`config.mk`:
```
export PLATFORM = ihp-sg13g2
export DESIGN_NAME = digit_entry
export DESIGN_NICKNAME = d
export VERILOG_FILES = /design/src/rtl/digit_entry.sv
export SDC_FILE = /design/constraint.sdc
export NUM_CORES = 1
export LEC_CHECK = 0
export BUFFER_PORTS_ARGS = -buffer_cell sg13g2_buf_2
export CORE_MARGIN = 30
export CORE_UTILIZATION = 40
export DETAILED_ROUTE_END_ITERATION = 12
export MAX_ROUTING_LAYER = Metal4
export PLACE_DENSITY = 0.72
export SLEW_MARGIN = 20
export SYNTH_ARGS = -nofsm -noshare
export SYNTH_HDL_FRONTEND = slang
export SYNTH_SLANG_ARGS = --single-unit
```
`constraint.sdc`:
```
create_clock -name clk -period 3.2 [get_ports clk]
set_input_delay 0.32 -clock clk [delete_from_list [all_inputs] [get_ports clk]]
set_output_delay 0.32 -clock clk [all_outputs]
set_load 0.005 [all_outputs]
```
`src/rtl/digit_entry.sv`:
```
// Debounced pushbutton loader that stores 5-bit digit entries into eight display slots.
// Optional macro DIGIT_ENTRY_SHIFT_EN turns slot writes into a shift register fed at k0.
module digit_entry #(
    parameter int DEBOUNCE_CYCLES = 1000000
) (
    input  logic       clk,
    input  logic       reset,
    input  logic       btn,
    input  logic       clr,
    input  logic [4:0] d,
    output logic [4:0] k0,
    output logic [4:0] k1,
    output logic [4:0] k2,
    output logic [4:0] k3,
    output logic [4:0] k4,
    output logic [4:0] k5,
    output logic [4:0] k6,
    output logic [4:0] k7,
    output logic [2:0] ptr,
    output logic       load_pulse
);
    localparam int            CW       = $clog2(DEBOUNCE_CYCLES);
    localparam logic [CW-1:0] CNT_LAST = CW'(DEBOUNCE_CYCLES - 1);

    logic          sync1_reg;
    logic          btn_s_reg;
    logic          stable_reg;
    logic          stable_prev_reg;
    logic [CW-1:0] cnt_reg;
    logic          load_pulse_reg;
    logic [2:0]    ptr_reg;
    logic [2:0]    ptr_next;
    logic [39:0]   slots_flat;

    // Synchronizer, debounce counter and rising-edge strobe; clr never touches these.
    always_ff @(posedge clk) begin
        if (reset) begin
            sync1_reg       <= 1'b0;
            btn_s_reg       <= 1'b0;
            stable_reg      <= 1'b0;
            stable_prev_reg <= 1'b0;
            cnt_reg         <= '0;
            load_pulse_reg  <= 1'b0;
        end else begin
            sync1_reg       <= btn;
            btn_s_reg       <= sync1_reg;
            stable_prev_reg <= stable_reg;
            load_pulse_reg  <= stable_reg & ~stable_prev_reg;
            if (btn_s_reg == stable_reg) begin
                cnt_reg <= '0;
            end else if (cnt_reg == CNT_LAST) begin
                stable_reg <= btn_s_reg;
                cnt_reg    <= '0;
            end else begin
                cnt_reg <= cnt_reg + CW'(1);
            end
        end
    end

    always_comb begin
        ptr_next = ptr_reg;
        if (clr) begin
            ptr_next = '0;
        end else if (load_pulse_reg) begin
            ptr_next = ptr_reg + 3'd1;
        end
    end

    always_ff @(posedge clk) begin
        if (reset) begin
            ptr_reg <= '0;
        end else begin
            ptr_reg <= ptr_next;
        end
    end

    genvar gi;
    for (gi = 0; gi < 8; gi++) begin : g_slot
        logic [4:0] slot_reg;
        logic [4:0] slot_next;
`ifdef DIGIT_ENTRY_SHIFT_EN
        logic [4:0] shift_src;
        if (gi == 0) begin : g_head
            assign shift_src = d;
        end else begin : g_body
            assign shift_src = slots_flat[(gi-1)*5 +: 5];
        end
`endif

        // clr wins over a load arriving on the same edge.
        always_comb begin
            slot_next = slot_reg;
`ifdef DIGIT_ENTRY_SHIFT_EN
            if (load_pulse_reg) begin
                slot_next = shift_src;
            end
`else
            if (load_pulse_reg && (ptr_reg == 3'(gi))) begin
                slot_next = d;
            end
`endif
            if (clr) begin
                slot_next = '0;
            end
        end

        always_ff @(posedge clk) begin
            if (reset) begin
                slot_reg <= '0;
            end else begin
                slot_reg <= slot_next;
            end
        end

        assign slots_flat[gi*5 +: 5] = slot_reg;
    end

    assign k0         = slots_flat[4:0];
    assign k1         = slots_flat[9:5];
    assign k2         = slots_flat[14:10];
    assign k3         = slots_flat[19:15];
    assign k4         = slots_flat[24:20];
    assign k5         = slots_flat[29:25];
    assign k6         = slots_flat[34:30];
    assign k7         = slots_flat[39:35];
    assign ptr        = ptr_reg;
    assign load_pulse = load_pulse_reg;

endmodule

```
==> metrics.cfg, run 1 <==
[global_routing]
grt_pass1_wl_mm=15.8
grt_max_degree=17
grt_use_metal2_pct=11.0
metal4_usage_pct=0
grt.busiest_layer=Metal2
grt_pass1_vias=2431
grt_usage_pct=6.15
grt_antenna_before_repair=0
gr-total-overflow=0
grtUsagemetal3_pct=7.18

[clock_network]
numCtsBuffers=17
cts-resized-gates=0
insertion_delay_ns=0.33
cts_tree=done
cts-htree-levels=4
clkTransAtPathRegs_ns=0.03
post-cts-setup-buffers=0
cts_hold_buf=0
cts_sinks=68
cts_root_buffer=buf_4
clock_path_buffers=2

[sta]
tns_ns=0
holdWs_ns=0.140
setup_viol=0
hold_viol=0
tightestPinTransition_ns=0.361
slew_viol_final=0
rsz0062_at_grt=no
period_share_pct=44.1
fin_worst_skew_ns=0.00689
slew_headroom_pct=85.6
max_freq_mhz=709
drv_fanout=1
post-route-min-period_ns=1.41

[routing]
wl_per_cell_um=22.7
avgViaCountPerCell=5.30
vias=2374
drc=0
wl_mm=10.2
ant_nets=0
drtPass1Iterations=4
drt_iter0_drc=65

[cells_and_area]
area_growth_pct=23.4
largest_register_ffs=20
multiInputGateArea_um2=2150
drive_gt1_share_pct=17.2
most-common-layout-cells=dfrbpq_1 (68), tiehi (68), buf_2 (52), nand2_1 (44), a21oi_1 (34)
nFillCells=789
seqCellArea_um2=3330
finalNetCount=447
n_antenna_cell=0

[synth]
synth_seq_cells=68
seq_area_frac_synth_pct=58.6
yosysTopAreaCell=dfrbpq_1
syn_area_um2=5680
syn_inst=302
ys_top_cells_by_area=dfrbpq_1 (59%), nand2_1 (5.6%), a21oi_1 (5.4%), mux2_1 (5.1%), and2_1 (2.9%)
syn_avg_cell_area_um2=18.8
synth_top_area_share_pct=58.6
synth_cell_types=32
synth_warnings=1

[floorplan]
ioPinCount=53
placementRows=31
die_y_um=179
core_area_um2=13900
well_tap_count=0
initial_core_util_pct=40.9
fp.dieArea_um2=32100
die_w_um=179

[pwr]
ir_drop_v=0.00298
power.total_uw=1810
p_leak_uw=0.460
power_density_nw_per_um2=258

[worst_setup_path]
path_class=reg2reg
critPathLaunchType=flop
crit_end=cnt_reg[6]
cp.arrival_ns=1.62
path_max_fanout=8
reg2reg_from=cnt_reg[0]
cp.required_ns=3.41
end_kind=flop
reg2reg_depth=5
startpoint=cnt_reg[0]
r2r_end=cnt_reg[6]
rrSetupSlack_ns=1.79

[status]
status=complete, but fails checks
violations=fanout limit

[placed_design]
dp_hpwl_mm=7.91
gp_congestion=0.624
io_buffers=52

[hold_path]
min_path_type=in2reg

[job]
cap_violations=0

==> area by class of cell <==
type / count / share of cell area (%)
Clock buffer: 17 / 5.59
Tie cell: 68 / 7.04
Multi-Input combinational cell: 214 / 30.6
Sequential cell: 68 / 47.5
Clock inverter: 12 / 0.932
Timing Repair Buffer: 62 / 7.76
Inverter: 7 / 0.543
==> cells in the mapped netlist (all sizes together) <==
library cell,instances
mux2,16
nor4,2
nor2b,7
and4,2
buf,12
and2,18
o21ai,8
dfrbpq,68
and3,2
tiehi,1
a21o,1
nor2,19
xnor2,10
or4,1
or3,7
nand2,44
inv,7
nor3,5
a21oi,34
nand2b,11
or2,2
nand4,7
xor2,4
nand3,14
==> per-layer routing <==
layer | routed length (um) | up-vias
Metal1 | - | 1286
Metal2 | 5430 | 1064
Metal3 | 4670 | 24
Metal4 | 66 | 0
Metal5 | 0 | -
==> power by group <==
group / internal, uW / total, uW / switching, uW
combinational: 4.87 / 26.8 / 21.9
sequential: 1150 / 1150 / 0.594
clock: 387 / 627 / 239
==> worst max-delay path, cell delays in order, from the launching register on <==
cell	delay, ns
dfrbpq_1	0.24
and4_1	0.25
nand4_1	0.15
o21ai_1	0.34
buf_1	0.24
nor2_1	0.08
==> stage by stage <==
step / worst slack, ns / instance area, um^2 / utilization (%) / cells
floorplan: 2.14 / 6170 / - / 369
global placement: 1.88 / 6550 / 47.2 / 419
detailed placement: 1.80 / 6550 / 47.2 / 419
CTS: 1.77 / 7010 / 50.5 / 448
global route: 1.64 / 7010 / 50.5 / 448
finish: 1.79 / 7010 / 50.5 / 448
==> kinds of logic after synthesis <==
group,Yosys count,share of synthesized area (%)
simple gates,141,22.2
flops,68,58.6
compound gates,43,6.93
buf+inv,19,3.45
mux,16,5.11
xor+xnor,14,3.58
other cells,1,0.128
==> how the worst min path moves through the flow <==
stage,start,to,depth (start not counted)
CTS,btn,sync1_reg,2
finish,btn,sync1_reg,2
detailed placement,stable_prev_reg,load_pulse,1
global route,btn,sync1_reg,2
global placement,stable_prev_reg,load_pulse,1
floorplan,stable_prev_reg,load_pulse,1
(Power assumes the default switching activity.)
==> run 2, diff against run 1 <==
Settings changed: ABC_AREA from default to 1.
Clock period 3.2 ns to 1.4 ns, I/O delays scaled along.
==> run 2 against run 1 <==
  * Combinational power grew to 3.2 times the previous value
  * Critical path depth is 6 higher
  * Highest routed layer unchanged
  * Routed wire length is 1.8% higher
  * Clock skew fell by 0.0023 ns
  * The flow finishes with violations (fanout limit, setup timing)
  * Utilization is 3.8 points higher
  * Cell area grew 1.5%
  * Critical endpoint is now cnt_reg[17]
==> metrics.cfg, run 2 <==
[sta]
rsz0062_at_grt=yes
setup_viol=6
post-route-min-period_ns=1.59
tns_ns=-0.840
tightestPinTransition_ns=0.321
drv_fanout=1
slew_headroom_pct=87.2
fin_worst_skew_ns=0.00460
slew_viol_final=0
worst_slack_ns=-0.189
hold_viol=0
max_freq_mhz=629
period_share_pct=114

[routing]
vias=2467
drt_iter0_drc=86
wl_per_cell_um=20.5
drtPass1Iterations=4
drc=0
wl_mm=10.4
ant_nets=0
avgViaCountPerCell=4.89

[job]
cap_violations=0

[pwr]
power_density_nw_per_um2=583
p_leak_uw=0.406
seq_power_share_pct=63.4
p_switching_uw=613
power.total_uw=4150
p_comb_share_pct=2.1
ir_drop_v=0.00478
p_int_uw=3540
clock_power_share_pct=34.6
sw_frac_of_total_pct=14.8

[floorplan]
well_tap_count=0
ioPinCount=53
die_y_um=176
initial_core_util_pct=41.1
die_w_um=176
core_area_um2=13100
fp.dieArea_um2=31000
placementRows=30

[synth]
synth_cell_types=19
syn_inst=328
yosysMostFrequentCell=inv_1
ys_top_cells_by_area=dfrbpq_1 (62%), a21oi_1 (7.2%), o21ai_1 (7.2%), inv_1 (7.0%), nor2_1 (4.2%)
syn_area_um2=5390
synth_common_cells=inv_1 (69), dfrbpq_1 (68), a21oi_1 (43), o21ai_1 (43), nor2_1 (31)
seq_area_frac_synth_pct=61.9
yosysTopAreaCell=dfrbpq_1
synthFlopType=dfrbpq_1
syn_avg_cell_area_um2=16.4
synth_warnings=1
synth_seq_cells=68
synth_top_area_share_pct=61.9

[worst_setup_path]
cp.arrival_ns=1.80
critPathLaunchType=flop
end_kind=flop
cp.required_ns=1.61
path_class=reg2reg
path_max_fanout=5
rrSetupSlack_ns=-0.19

[cells_and_area]
mostFrequentLayoutCell=inv_1
most-common-layout-cells=inv_1 (79), tiehi (68), dfrbpq_1 (65), buf_2 (56)
n_antenna_cell=0
utilization_pct=54.3
area_growth_pct=32.2
finalNetCount=504
largest_register_ffs=20
drive_gt1_share_pct=18.8

[clock_network]
cts_sinks=68
cts_tree=done
clkTransAtPathRegs_ns=0.03
insertion_delay_ns=0.33
clock_path_buffers=2
cts_root_buffer=buf_4
numCtsBuffers=17
cts-htree-levels=4

[status]
status=complete, but fails checks
violations=fanout limit, setup timing

[global_routing]
grt_usage_pct=6.37
grt_antenna_before_repair=0
grt_pass1_wl_mm=15.9
grt_pass1_vias=2504
gr-total-overflow=0
grt_max_degree=17

[hold_path]
min_path_type=in2reg

[placed_design]
place_ws_ns=-0.0891
io_buffers=52
dp_hpwl_mm=7.68
gp_congestion=0.660

## run 2: metal layers
metal	up-vias	track usage [%]	routed length, um
Metal5	-	-	0
Metal4	0	0	147
Metal3	30	7.57	4540
Metal2	1060	11.2	5670
Metal1	1377	-	-
## run 2: final timing paths
check,start,endpoint,cells after the start
setup / recovery,cnt_reg[0],cnt_reg[17],11
hold / removal,d[3],k6[3],3
setup reg to reg,cnt_reg[0],cnt_reg[17],11
hold reg to reg,stable_prev_reg,load_pulse,1
## run 2: kinds of logic (layout without fill, tap and decap cells)
kind of cell | count (synthesis) | count (layout) | share of synthesized area [%]
DFF | 68 | 68 | 61.9
buffers and inverters | 85 | 195 | 9.13
AOI/OAI and AO/OA | 86 | 86 | 14.5
and+or+nand+nor | 88 | 88 | 14.4
other | 1 | 68 | 0.135
## run 2: metrics by stage
step | std cells | instance area, um^2 | hold slack (ns)
floorplan | 395 | 5870 | 0.193
global placement | 463 | 6470 | 0.232
detailed placement | 463 | 6470 | 0.231
CTS | 499 | 7010 | 0.0797
global route | 505 | 7120 | 0.0751
finish | 505 | 7120 | 0.0954
## run 2: power by group through the flow
stage	logic, uW	registers [uW]	clock network (uW)
finish	85.7	2630	1440
global route	99.1	2630	1560
CTS	81.8	2630	1470
detailed placement	76.6	2660	0
global placement	76.1	2660	0
floorplan	53.9	2660	0
## run 2: what timing repair did
item,4_1_cts,5_1_grt
pin swaps,2,3
hold buffers,3,0
cloned,0,0
resized for setup,3,13
endpoints found under the setup margin,4,8
setup buffers,4,7
hold endpoints to repair,4,0
## run 2: final cells by class
cell class	instances	area (um^2)
tie cells	68	494
inverters	69	383
fillers	756	6000
repair buffers	97	849
multi-input cells	174	1600
flip-flops and latches	68	3340
clock inverters	12	65.3
clock buffers	17	392
## run 2: critical path, cell delays in order (launching register included)
cell and delay [ns]:
dfrbpq_2 0.19, nand2_2 0.06, nor3_2 0.08, nand4_1 0.16
nor3_2 0.12, nand3_1 0.15, nor3_2 0.11, nand3_1 0.15
nor3_2 0.20, buf_1 0.13, nand2_2 0.05, nor2b_1 0.08
